### src/rtl/axil_rd_engine_if.sv
// AXI4-Lite read engine bus: user request/response and AR/R channels.
// The master modport is the engine side, the slave modport the environment.
interface axil_rd_engine_if #(
  parameter int ADDR_WIDTH = 16,
  parameter int DATA_WIDTH = 64
);
  logic                  i_rd_valid;
  logic [ADDR_WIDTH-1:0] i_rd_addr;
  logic                  o_rd_ready;
  logic                  o_rd_valid;
  logic [DATA_WIDTH-1:0] o_rd_data;
  logic [1:0]            o_rd_resp;
  logic                  i_rd_ready;
  logic [ADDR_WIDTH-1:0] o_araddr;
  logic [2:0]            o_arprot;
  logic                  o_arvalid;
  logic                  i_arready;
  logic [DATA_WIDTH-1:0] i_rdata;
  logic [1:0]            i_rresp;
  logic                  i_rvalid;
  logic                  o_rready;

  modport master (
    input  i_rd_valid, i_rd_addr, i_rd_ready,
    input  i_arready, i_rdata, i_rresp, i_rvalid,
    output o_rd_ready, o_rd_valid, o_rd_data, o_rd_resp,
    output o_araddr, o_arprot, o_arvalid, o_rready
  );

  modport slave (
    output i_rd_valid, i_rd_addr, i_rd_ready,
    output i_arready, i_rdata, i_rresp, i_rvalid,
    input  o_rd_ready, o_rd_valid, o_rd_data, o_rd_resp,
    input  o_araddr, o_arprot, o_arvalid, o_rready
  );
endinterface

### src/rtl/axil_rd_engine.sv
// Credit-limited AXI4-Lite read master with in-order response FIFO.
// Optional response watchdog: define AXIL_RD_TIMEOUT_EN.
module axil_rd_engine #(
  parameter int ADDR_WIDTH      = 16,
  parameter int DATA_WIDTH      = 64,
  parameter int MAX_OUTSTANDING = 4,
  parameter int TIMEOUT_CYCLES  = 1024
) (
  input  logic aclk,
  input  logic areset,
  input  logic aenable,
  input  logic i_err_clr,
  output logic o_busy,
  output logic o_rd_err,
  output logic o_timeout,
  axil_rd_engine_if.master bus
);

  localparam int CW = $clog2(MAX_OUTSTANDING + 1);
  localparam int PW = (MAX_OUTSTANDING > 1) ?
                      $clog2(MAX_OUTSTANDING) : 1;
  localparam int EW = DATA_WIDTH + 2;
  localparam logic [CW-1:0] MAXC = CW'(MAX_OUTSTANDING);
  localparam logic [PW-1:0] LASTP = PW'(MAX_OUTSTANDING - 1);

  if (MAX_OUTSTANDING < 1 || TIMEOUT_CYCLES < 2) begin : g_bad_param
    $error("axil_rd_engine: illegal parameter value");
  end

  logic [CW-1:0] credits;
  logic          accept;
  logic          pop;
  logic          r_hs;
  logic          rready_q;

  assign bus.o_rd_ready = aenable && !areset &&
                          (credits < MAXC) &&
                          (!bus.o_arvalid || bus.i_arready);
  assign accept = bus.i_rd_valid && bus.o_rd_ready;
  assign pop    = bus.o_rd_valid && bus.i_rd_ready;
  assign r_hs   = bus.i_rvalid && rready_q;
  assign o_busy = (credits != '0);
  assign bus.o_rready = rready_q;
  assign bus.o_arprot = 3'b000;

  always_ff @(posedge aclk) begin
    if (areset) begin
      credits <= '0;
    end else if (accept && !pop) begin
      credits <= credits + 1'b1;
    end else if (pop && !accept) begin
      credits <= credits - 1'b1;
    end
  end

  always_ff @(posedge aclk) begin
    if (areset) begin
      bus.o_arvalid <= 1'b0;
      bus.o_araddr  <= '0;
      rready_q      <= 1'b0;
    end else begin
      rready_q <= 1'b1;
      if (accept) begin
        bus.o_arvalid <= 1'b1;
        bus.o_araddr  <= bus.i_rd_addr;
      end else if (bus.i_arready) begin
        bus.o_arvalid <= 1'b0;
      end
    end
  end

  // Output head register plus backing store; credits bound total fill.
  logic [EW-1:0]         mem [MAX_OUTSTANDING];
  logic [PW-1:0]         wptr;
  logic [PW-1:0]         rptr;
  logic [CW-1:0]         cnt;
  logic                  hv;
  logic [DATA_WIDTH-1:0] hd;
  logic [1:0]            hr;
  logic [DATA_WIDTH-1:0] rdata_m;
  logic [EW-1:0]         wdata;
  logic                  head_free;
  logic                  take;
  logic                  to_head;
  logic                  to_mem;

  assign rdata_m   = (bus.i_rresp == 2'b00) ? bus.i_rdata : '1;
  assign wdata     = {rdata_m, bus.i_rresp};
  assign head_free = !hv || pop;
  assign take      = head_free && (cnt != '0);
  assign to_head   = head_free && (cnt == '0) && r_hs;
  assign to_mem    = r_hs && !to_head;

  assign bus.o_rd_valid = hv;
  assign bus.o_rd_data  = hd;
  assign bus.o_rd_resp  = hr;

  function automatic logic [PW-1:0] nxt(input logic [PW-1:0] p);
    return (p == LASTP) ? '0 : p + 1'b1;
  endfunction

  always_ff @(posedge aclk) begin
    if (to_mem) mem[wptr] <= wdata;
  end

  always_ff @(posedge aclk) begin
    if (areset) begin
      wptr <= '0;
      rptr <= '0;
      cnt  <= '0;
    end else begin
      if (to_mem) wptr <= nxt(wptr);
      if (take)   rptr <= nxt(rptr);
      case ({to_mem, take})
        2'b10:   cnt <= cnt + 1'b1;
        2'b01:   cnt <= cnt - 1'b1;
        default: cnt <= cnt;
      endcase
    end
  end

  always_ff @(posedge aclk) begin
    if (areset) begin
      hv <= 1'b0;
      hd <= '0;
      hr <= '0;
    end else if (take) begin
      hv       <= 1'b1;
      {hd, hr} <= mem[rptr];
    end else if (to_head) begin
      hv       <= 1'b1;
      {hd, hr} <= wdata;
    end else if (pop) begin
      hv <= 1'b0;
    end
  end

  always_ff @(posedge aclk) begin
    if (areset) begin
      o_rd_err <= 1'b0;
    end else if (r_hs && bus.i_rresp != 2'b00) begin
      o_rd_err <= 1'b1;
    end else if (i_err_clr) begin
      o_rd_err <= 1'b0;
    end
  end

`ifdef AXIL_RD_TIMEOUT_EN
  localparam int TW = $clog2(TIMEOUT_CYCLES + 1);
  localparam logic [TW-1:0] TMAX = TW'(TIMEOUT_CYCLES);

  logic          ar_hs;
  logic [CW-1:0] inflight;
  logic [TW-1:0] wd;
  logic          to_q;

  assign ar_hs     = bus.o_arvalid && bus.i_arready;
  assign o_timeout = to_q;

  always_ff @(posedge aclk) begin
    if (areset) begin
      inflight <= '0;
    end else begin
      case ({ar_hs, r_hs})
        2'b10:   inflight <= inflight + 1'b1;
        2'b01:   inflight <= inflight - 1'b1;
        default: inflight <= inflight;
      endcase
    end
  end

  // Watchdog saturates at the limit so the flag fires once per stall.
  always_ff @(posedge aclk) begin
    if (areset) begin
      wd   <= '0;
      to_q <= 1'b0;
    end else begin
      if (r_hs || inflight == '0) begin
        wd <= '0;
      end else if (wd != TMAX) begin
        wd <= wd + 1'b1;
      end
      if (!r_hs && inflight != '0 && wd == TMAX - 1'b1) begin
        to_q <= 1'b1;
      end else if (i_err_clr) begin
        to_q <= 1'b0;
      end
    end
  end
`else
  assign o_timeout = 1'b0;
`endif

endmodule

### src/flat_wrapper.sv
// flat-port wrapper written by rule: the top's interface ports become plain ports
module axil_rd_engine_flat 
#(
  parameter int ADDR_WIDTH      = 16,
  parameter int DATA_WIDTH      = 64,
  parameter int MAX_OUTSTANDING = 4,
  parameter int TIMEOUT_CYCLES  = 1024
)
  (aclk, areset, aenable, i_err_clr, o_busy, o_rd_err, o_timeout, bus_i_rd_valid, bus_i_rd_addr, bus_i_rd_ready, bus_i_arready, bus_i_rdata, bus_i_rresp, bus_i_rvalid, bus_o_rd_ready, bus_o_rd_valid, bus_o_rd_data, bus_o_rd_resp, bus_o_araddr, bus_o_arprot, bus_o_arvalid, bus_o_rready);
  axil_rd_engine_if #(.ADDR_WIDTH(ADDR_WIDTH), .DATA_WIDTH(DATA_WIDTH)) bus_i ();
  input  logic aclk;
  input  logic areset;
  input  logic aenable;
  input  logic i_err_clr;
  output logic o_busy;
  output logic o_rd_err;
  output logic o_timeout;
  input wire logic [$bits(bus_i.i_rd_valid)-1:0] bus_i_rd_valid;
  input wire logic [$bits(bus_i.i_rd_addr)-1:0] bus_i_rd_addr;
  input wire logic [$bits(bus_i.i_rd_ready)-1:0] bus_i_rd_ready;
  input wire logic [$bits(bus_i.i_arready)-1:0] bus_i_arready;
  input wire logic [$bits(bus_i.i_rdata)-1:0] bus_i_rdata;
  input wire logic [$bits(bus_i.i_rresp)-1:0] bus_i_rresp;
  input wire logic [$bits(bus_i.i_rvalid)-1:0] bus_i_rvalid;
  output wire logic [$bits(bus_i.o_rd_ready)-1:0] bus_o_rd_ready;
  output wire logic [$bits(bus_i.o_rd_valid)-1:0] bus_o_rd_valid;
  output wire logic [$bits(bus_i.o_rd_data)-1:0] bus_o_rd_data;
  output wire logic [$bits(bus_i.o_rd_resp)-1:0] bus_o_rd_resp;
  output wire logic [$bits(bus_i.o_araddr)-1:0] bus_o_araddr;
  output wire logic [$bits(bus_i.o_arprot)-1:0] bus_o_arprot;
  output wire logic [$bits(bus_i.o_arvalid)-1:0] bus_o_arvalid;
  output wire logic [$bits(bus_i.o_rready)-1:0] bus_o_rready;
  assign bus_i.i_rd_valid = bus_i_rd_valid;
  assign bus_i.i_rd_addr = bus_i_rd_addr;
  assign bus_i.i_rd_ready = bus_i_rd_ready;
  assign bus_i.i_arready = bus_i_arready;
  assign bus_i.i_rdata = bus_i_rdata;
  assign bus_i.i_rresp = bus_i_rresp;
  assign bus_i.i_rvalid = bus_i_rvalid;
  assign bus_o_rd_ready = bus_i.o_rd_ready;
  assign bus_o_rd_valid = bus_i.o_rd_valid;
  assign bus_o_rd_data = bus_i.o_rd_data;
  assign bus_o_rd_resp = bus_i.o_rd_resp;
  assign bus_o_araddr = bus_i.o_araddr;
  assign bus_o_arprot = bus_i.o_arprot;
  assign bus_o_arvalid = bus_i.o_arvalid;
  assign bus_o_rready = bus_i.o_rready;
  axil_rd_engine #(.ADDR_WIDTH(ADDR_WIDTH), .DATA_WIDTH(DATA_WIDTH), .MAX_OUTSTANDING(MAX_OUTSTANDING), .TIMEOUT_CYCLES(TIMEOUT_CYCLES)) u_core (.aclk(aclk), .areset(areset), .aenable(aenable), .i_err_clr(i_err_clr), .o_busy(o_busy), .o_rd_err(o_rd_err), .o_timeout(o_timeout), .bus(bus_i));
endmodule
### config.mk
export PLATFORM = asap7
export DESIGN_NAME = axil_rd_engine_flat
export DESIGN_NICKNAME = d
export VERILOG_FILES = /design/src/rtl/axil_rd_engine_if.sv /design/src/rtl/axil_rd_engine.sv /design/src/flat_wrapper.sv
export SDC_FILE = /design/constraint.sdc
export NUM_CORES = 1
export LEC_CHECK = 0
export ABC_AREA = 1
export BUFFER_PORTS_ARGS = -buffer_cell BUFx2_ASAP7_75t_R
export CAP_MARGIN = 20
export CELL_PAD_IN_SITES_DETAIL_PLACEMENT = 0
export CELL_PAD_IN_SITES_GLOBAL_PLACEMENT = 1
export CORE_MARGIN = 0.5
export CORE_UTILIZATION = 32
export CORNER = TC
export DETAILED_ROUTE_END_ITERATION = 10
export GPL_ROUTABILITY_DRIVEN = 0
export PLACE_DENSITY = 0.6
export SLEW_MARGIN = 25
export SYNTH_ARGS = -nofsm -noshare
export SYNTH_HDL_FRONTEND = slang
export SYNTH_SLANG_ARGS = --single-unit
export TNS_END_PERCENT = 100
### constraint.sdc
# times in ps, capacitances in fF
create_clock -name aclk -period 570 [get_ports aclk]
set_input_delay 57 -clock aclk [delete_from_list [all_inputs] [get_ports aclk]]
set_output_delay 57 -clock aclk [all_outputs]
set_load 5 [all_outputs]
==> results of run 1 <==
worst max-delay path, delay by kind of cell (launching register included):
kind	cells	cell delay, ps
simple gates	3	84
flops	1	60
buf+inv	3	256
layout make-up:
class	instances	area [um2]
clock buffers	37	9.97
clock inverters	3	0.248
fillers	3850	514
inverters	173	7.86
multi-input cells	1354	129
flip-flops and latches	362	106
well taps	261	7.61
tie cells	4	0.175
repair buffers	245	20.6
power by group:
part           switching [mW]  internal [mW]  leakage [nW]
registers               0.141           1.31          81.4
logic                    1.01          0.809           144
clock network           0.282          0.369          15.7
total                    1.43           2.49           241
state kept, by name (all words and copies together) (netlist names), 2 cells and up, named ones only:
name,count
u_core.mem,264
u_core.bus.o_rd_data,64
u_core.bus.o_araddr,16
u_core.cnt,3
u_core.credits,3
u_core.bus.o_rd_resp,2
u_core.rptr,2
u_core.wptr,2
through the flow:
step	instance area [um2]	util	total power [mW]
finish	281	0.354	3.92
global placement	266	0.335	3.26
CTS	279	0.351	3.91
global route	281	0.354	4.06
detailed placement	266	0.335	3.27
floorplan	257	-	3.03
worst max-delay path by stage:
stage                            from                end  slack (ps)  depth (start not counted)
floorplan           u_core.credits[2]  u_core.credits[2]         289                          8
global placement       u_core.wptr[1]  u_core.mem[3][32]         162                          6
detailed placement     u_core.wptr[1]  u_core.mem[3][30]         158                          6
CTS                    u_core.wptr[1]  u_core.mem[3][25]         147                          6
global route           u_core.wptr[1]  u_core.mem[3][24]         133                          6
finish                 u_core.wptr[1]  u_core.mem[3][25]         149                          6
metal layers:
layer | global-route usage | share of wire
M2 | 0.224 | 0.43
M3 | 0.191 | 0.49
M4 | 0.0124 | 0.058
M5 | 0.0132 | 0.021
M6 | 0 | 0
M7 | 0 | 0
placed cells by master (no fill, tap or decap), types with 69 or more instances in the layout:
master / count
AND2x2: 69
AO21x1: 552
AOI21x1: 73
BUFx2: 212
DFFHQNx1: 359
INVx1: 162
NAND2x1: 147
OA21x2: 134
OAI21x1: 202
OR3x1: 134
cell families (layout without fill, tap and decap cells):
| logic type | count (synthesis) | count (layout) | share of synthesized area |
|---|---|---|---|
| adder cells (fa/ha/maj) | 1 | 1 | 0.000794 |
| other | 1 | 4 | 0.000170 |
| XOR/XNOR | 1 | 1 | 0.000624 |
| buffers and inverters | 366 | 458 | 0.0878 |
| flip-flops | 362 | 362 | 0.411 |
| AO/OA/AOI/OAI | 961 | 961 | 0.366 |
| AND/OR/NAND/NOR | 391 | 391 | 0.134 |
what timing repair did:
item,in CTS,in global routing
hold buffers,35,0
endpoints found under the hold margin,21,0
setup endpoints to repair,0,0
gates resized for setup,0,0
==> results.toml, run 1 <==
[synthesis]
ys_ff_latch = 362
synth_area_leaders = "DFFHQNx1, AO21x1, OAI21x1, OA21x2, NAND2x1"
synthTopCellsByCount = "AO21x1, DFFHQNx1, OAI21x1"
yosysSeqAreaShare = 0.411
synthCells = 2083
ys.flop_type = "DFFHQNx1"
synth_cell_types = 25
synth_area_um2 = 257
yosysMostFrequentCell = "AO21x1"
synth_top_area_frac = 0.411
async_flop_share = 0
synth_area_leader_cell = "DFFHQNx1"
avgSynthCellArea_um2 = 0.123
ys_warn_count = 1

[routing]
wl_m3_um = 3230
drtIter0Drc = 270
drtAntennaViolNets = 0
wl_m4_um = 387
first_pass_iters = 4
totalWireLength_um = 6630
drc = 0
vias = 18800
m2_length_um = 2880
wl_per_cell_um = 2.72
via_per_inst = 7.71

[min_path]
min_from = "bus_i_rresp[1]"
worstHoldEndpoint = "u_core.mem[2][1]"
whs_path_depth = 3
hold_class = "primary input to register"

[placed_design]
post-place-ws_ps = 158
io_buffers = 177
hpwlAfterDp_um = 3610
dpl.cell_count = 2358

[power]
powerDensity_nw_per_um2 = 14000
leakage_nw = 241
vdd_ir_drop_max_mv = 4.61

[cts]
htreeDepth = 1
cts_tree = "built"
numCtsBuffers = 22
clock_latency_ps = 95
cts_setup_buffers = 0
clk_pin_slew_worst_paths_ps = 19
cts_root_buf = "BUFx8"
clk_path_buf_depth = 3
clkSinkCount = 362

[die]
die_w_um = 29.3
die_h_um = 29.3
rows = 104
core-area_um2 = 795
dieArea_um2 = 861
pin_count = 182
start_util = 0.324

[setup_path]
r2r.worst_path.cells = 6
worst_setup_path_end_kind = "register"
slowest_delay_ps = 97
critPathLaunchType = "register"
crit_chain = "BUFx3, NOR2x1, INVx2, BUFx3, OR3x1, NAND2x1"
r2r_end = "u_core.mem[3][25]"
r2r_setup_slack_ps = 149
required_ps = 654
worst-setup-path-type = "register to register"
slowest_stage = "BUFx3"
r2r_start = "u_core.wptr[1]"
cp_common_cell = "BUFx3"
path_max_fanout = 69
cp.arrival_ps = 505

[global_routing]
grt_max_degree = 134
grt_util_all_layers = 0.0915
grt_pass1_vias = 17800
grt_pass1_wl_um = 10000
gr-total-overflow = 0

[timing]
slew_headroom = 0.302
holdWs_ps = 3.82
fin_crit_ps = 421
rsz0062_at_grt = "false"
fin_crit_sh = 0.739
fmax_mhz = 2380
finalClockSkew_ps = 10.9
setup_slack_ps = 149
hold_viol = 0
worst_pin_slew_ps = 223
setup_violations = 0
finalSetupTns_ps = 0
slew_viol_final = 0

[flow_run]
drv_cap = 0

[cells_and_area]
n_antenna_cell = 0
synthToLayoutAreaGrowth_pct = 9.28
nNetsFinal = 2253
drive_above_1_share = 0.233
fin_cells = 2439

[status]
outcome = "completed"
No activity file was read; power rests on OpenSTA's default activity.
==> inputs of run 2 (changes only) <==
Settings changed: PLACE_DENSITY 0.6 to 0.62.
Clock period 570 ps to 340 ps, I/O delays scaled along.
==> run 2 against run 1 <==
First-iteration DRC count rose by 51%. Sequential cell count is the same. Design area rose by 3.5%. Critical endpoint is now u_core.mem[0][23]. Largest power group unchanged. Highest routed layer unchanged.
==> results.toml, run 2 (synthesized netlist as in run 1, its figures left out) <==
[cts]
cts_tree = "built"
numCtsBuffers = 22
htreeDepth = 1
clk_pin_slew_worst_paths_ps = 16
clkSinkCount = 362
clock_latency_ps = 95
cts_root_buf = "BUFx8"
clk_path_buf_depth = 3
cts_setup_buffers = 0

[routing]
first_pass_iters = 4
wl_m4_um = 512
drc = 0
m2_length_um = 2900
totalWireLength_um = 6910
drtIter0Drc = 409
drtAntennaViolNets = 0
top_layer = "M5"
vias = 19700
wl_m3_um = 3410
wl_per_cell_um = 2.67
via_per_inst = 7.61

[die]
die_h_um = 29.3
rows = 104
start_util = 0.324
core-area_um2 = 795
dieArea_um2 = 861
pin_count = 182
die_w_um = 29.3

[timing]
setup_slack_ps = 15.4
worst_pin_slew_ps = 217
slew_viol_final = 0
slew_headroom = 0.322
rsz0062_at_grt = "false"
fin_crit_sh = 0.955
finalSetupTns_ps = 0
finalClockSkew_ps = 10.6
fmax_mhz = 3080
setup_violations = 0
hold_viol = 0
fin_crit_ps = 325

[cells_and_area]
final_common_cell = "AO21x1"
multi_input_area_um2 = 129
final_cell_mix = "AO21x1, DFFHQNx1, BUFx2"
synthToLayoutAreaGrowth_pct = 13.1
largest_reg_flops = 264
nNetsFinal = 2407
nFillCells = 3924
drive_above_1_share = 0.283
fin_cells = 2591
largest-register = "u_core.mem"
final_util = 0.366
n_antenna_cell = 0
area.sequential_um2 = 106

[placed_design]
io_buffers = 177
dpl.cell_count = 2385
hpwlAfterDp_um = 3940
post-place-ws_ps = 26.7

[setup_path]
worst_setup_path_end_kind = "register"
worst-setup-path-type = "register to register"
required_ps = 411
critPathLaunchType = "register"
r2r_setup_slack_ps = 15
cp.arrival_ps = 396
path_max_fanout = 27

[power]
vdd_ir_drop_max_mv = 7.06
finalPower_mw = 6.49
powerDensity_nw_per_um2 = 22300
leakage_nw = 251

[global_routing]
grt_max_degree = 98
grt_util_all_layers = 0.0953
grt_pass1_vias = 18600
gr-total-overflow = 0
grt_pass1_wl_um = 10400

[flow_run]
drv_cap = 0

[min_path]
hold_class = "primary input to register"

[status]
outcome = "completed"
run 2: cell types whose count changed in the layout (fill, tap and decap cells not counted), sizes merged:
cell / before / now
BUF: 282 / 437
INV: 176 / 173
run 2: worst max-delay path: stages (launching register included):
cell      delay (ps)
DFFHQNx1          56
NOR2x1            30
INVx1             22
AOI21x1           35
AND2x4            39
NAND2x1           17
BUFx3             58
OAI21x1           28
run 2: path summary, 6_finish.rpt:
| kind | from | endpoint | cells past startpoint |
|---|---|---|---|
| max | u_core.bus.o_rd_valid | u_core.mem[0][23] | 7 |
| min | bus_i_rdata[21] | u_core.mem[2][23] | 5 |
| max reg2reg | u_core.bus.o_rd_valid | u_core.mem[0][23] | 7 |
| min reg2reg | u_core.mem[2][54] | u_core.mem[2][54] | 2 |
run 2: final cells by class:
class                           instances  share of cell area
Multi-Input combinational cell       1354               0.443
Sequential cell                       362               0.363
Timing Repair Buffer                  399               0.109
Clock buffer                           38              0.0299
Inverter                              173              0.0270
Tap cell                              261              0.0262
Tie cell                                4            0.000602
run 2: layer usage:
metal	track usage	vias up
M7	0	-
M6	0	0
M5	0.0106	0
M4	0.0157	148
M3	0.201	1035
M2	0.232	11100
M1	-	7470
run 2: report_power, final:
part	switching [mW]	internal (mW)	leakage, nW
clock	0.453	0.519	13.1
combinational	1.71	1.36	157
sequential	0.241	2.20	81.4
total	2.41	4.08	251
run 2: timing repair:
item | in CTS | in global routing
resized for setup | 0 | 0
endpoints found under the hold margin | 249 | 2
hold buffers | 167 | 1
run 2: stage by stage:
stage,area (um2),hold WS (ps)
6_report,291,4.13
5_1_grt,291,1.51
4_1_cts,291,0.0739
3_5_place_dp,270,59.2
3_3_place_gp,270,58.9
2_1_floorplan,257,42.2
==> inputs of run 3 (changes only) <==
Settings changed: ABC_AREA 1 to 0, CTS_BUF_LIST from default to BUFx4_ASAP7_75t_R BUFx8_ASAP7_75t_R BUFx16f_ASAP7_75t_R, CTS_CLUSTER_DIAMETER from default to 5.
==> run 3 against run 2 <==
Total power decreased by 26%. Via count decreased by 9.4%. Wire length decreased by 16%. Critical path type unchanged. Critical endpoint is now u_core.bus.o_rd_data[53].
==> results.toml, run 3 <==
[status]
outcome = "completed"

[synthesis]
ys_ff_latch = 362
synth_top_area_frac = 0.427
synth_xor_area_frac = 0.00324
synthCells = 1973
synth_area_um2 = 247
synth_cell_types = 28
async_flop_share = 0
yosysSeqAreaShare = 0.427
ys_warn_count = 1
ys.flop_type = "DFFHQNx1"
synth-simple-area-share = 0.204
avgSynthCellArea_um2 = 0.125
yosysMostFrequentCell = "DFFHQNx1"
synth_comb_area_leader = "compound AO/OA/AOI/OAI gates"
synth_area_leader_cell = "DFFHQNx1"
synth_compound_area_frac = 0.272
synth_area_leaders = "DFFHQNx1, OA21x2, NAND2x1, OA211x2, OR3x1"
synthAdderAreaFrac = 0.000825
synthTopCellsByCount = "DFFHQNx1, OA21x2, NAND2x1"

[routing]
m2_length_um = 2480
drtIter0Drc = 376
drc = 0
wl_m4_um = 417
via_per_inst = 7.16
wl_per_cell_um = 2.33
wl_m3_um = 2760
drtAntennaViolNets = 0
totalWireLength_um = 5810
first_pass_iters = 4
vias = 17900

[cts]
ctsResizeCount = 0
numCtsBuffers = 67
htreeDepth = 3
clkSinkCount = 362
clk_path_buf_depth = 3
cts_root_buf = "BUFx8"
clock_latency_ps = 97
cts_tree = "built"
cts_setup_buffers = 0
clk_pin_slew_worst_paths_ps = 10

[placed_design]
io_buffers = 177
placed_cell_area_um2 = 261
post-place-ws_ps = 16.9
hpwlAfterDp_um = 3280
dpl.cell_count = 2281

[cells_and_area]
synthToLayoutAreaGrowth_pct = 19.8
final_util = 0.388
final_cell_mix = "DFFHQNx1, OA21x2, NAND2x1"
fin_area_um2 = 296
nNetsFinal = 2275
drive_above_1_share = 0.447
largest-register = "u_core.mem"
final_common_cell = "DFFHQNx1"
largest_reg_flops = 264
fin_cells = 2495
n_antenna_cell = 0

[setup_path]
critPathLaunchType = "register"
required_ps = 424
cp.arrival_ps = 415
worst-setup-path-type = "register to register"
path_max_fanout = 92
worst_setup_path_end_kind = "register"

[power]
finalPower_mw = 4.77
vdd_ir_drop_max_mv = 5.62
powerDensity_nw_per_um2 = 16100
leakage_nw = 306

[die]
die_w_um = 28.8
core-area_um2 = 764
pin_count = 182
rows = 102
dieArea_um2 = 830
die_h_um = 28.8
start_util = 0.324

[timing]
slew_viol_final = 0
fin_crit_ps = 331
finalSetupTns_ps = 0
rsz0062_at_grt = "false"
worst_pin_slew_ps = 166
setup_violations = 0
holdWs_ps = 5.16
fmax_mhz = 3020
setup_slack_ps = 8.52
hold_viol = 0
finalClockSkew_ps = 10.6
slew_headroom = 0.480
fin_crit_sh = 0.975

[global_routing]
grt_max_degree = 97
grt_pass1_wl_um = 8900
gr-total-overflow = 0
grt_util_all_layers = 0.0841
grt_pass1_vias = 16800

[flow_run]
drv_cap = 0

[min_path]
hold_class = "primary input to register"
-- run 3: cell count changes after synthesis, moves of 55 or more --
cell	before	now
AO21x1	552	88
NOR2x1	16	71
OAI21x1	202	4
INVx1	169	230
OA21x2	134	348
AOI21x1	73	1
NAND2x1	147	333
AND2x2	69	6
OA211x2	0	199
-- run 3: power by group --
part           internal [mW]  switching, mW  total (mW)
logic                  0.442          0.359       0.801
clock network           1.64          0.743        2.38
registers               1.49         0.0971        1.59
total                   3.57           1.20        4.77
-- run 3: worst paths after layout --
kind,cells after the start,endpoint,slack (ps),from
worst max register to register,5,u_core.bus.o_rd_data[53],9,register
worst max-delay path,5,u_core.bus.o_rd_data[53],9,register
worst min-delay path,3,u_core.mem[0][21],5,bus_i_rdata[19]
worst min register to register,2,register,64,u_core.rptr[0]
-- run 3: worst max-delay path: stages, from the launching register on --
cell      delay (ps)
DFFHQNx3          75
BUFx10            48
OA211x2           63
OR3x1             30
OA211x2           39
OA21x2            25
-- run 3: cell families after synthesis --
kind of cell,Yosys count
flops,362
fa+ha+maj,1
compound gates,641
simple gates,566
buf+inv,397
other cells,1
xor+xnor,5
-- run 3: timing repair --
item,CTS,global route
hold buffers,90,0
setup endpoints to repair,0,5
hold endpoints to repair,130,0
-- run 3: metal layers --
layer / vias up / track usage / part of all wire
M5: 0 / 0.0199 / 0.026
M4: 192 / 0.0207 / 0.072
M2: 9855 / 0.202 / 0.43
M6: 0 / 0 / 0
M7: - / 0 / 0
M1: 6989 / - / -
M3: 818 / 0.167 / 0.47
-- run 3: cell type report --
cell class,count,area [um2]
clock buffer,91,26.0
clock inverter,33,3.16
fill,3692,468
inverter,230,10.1
multi-input combinational,1213,119
sequential,362,106
tap,256,7.46
tie,4,0.175
timing repair buffer,306,25.2
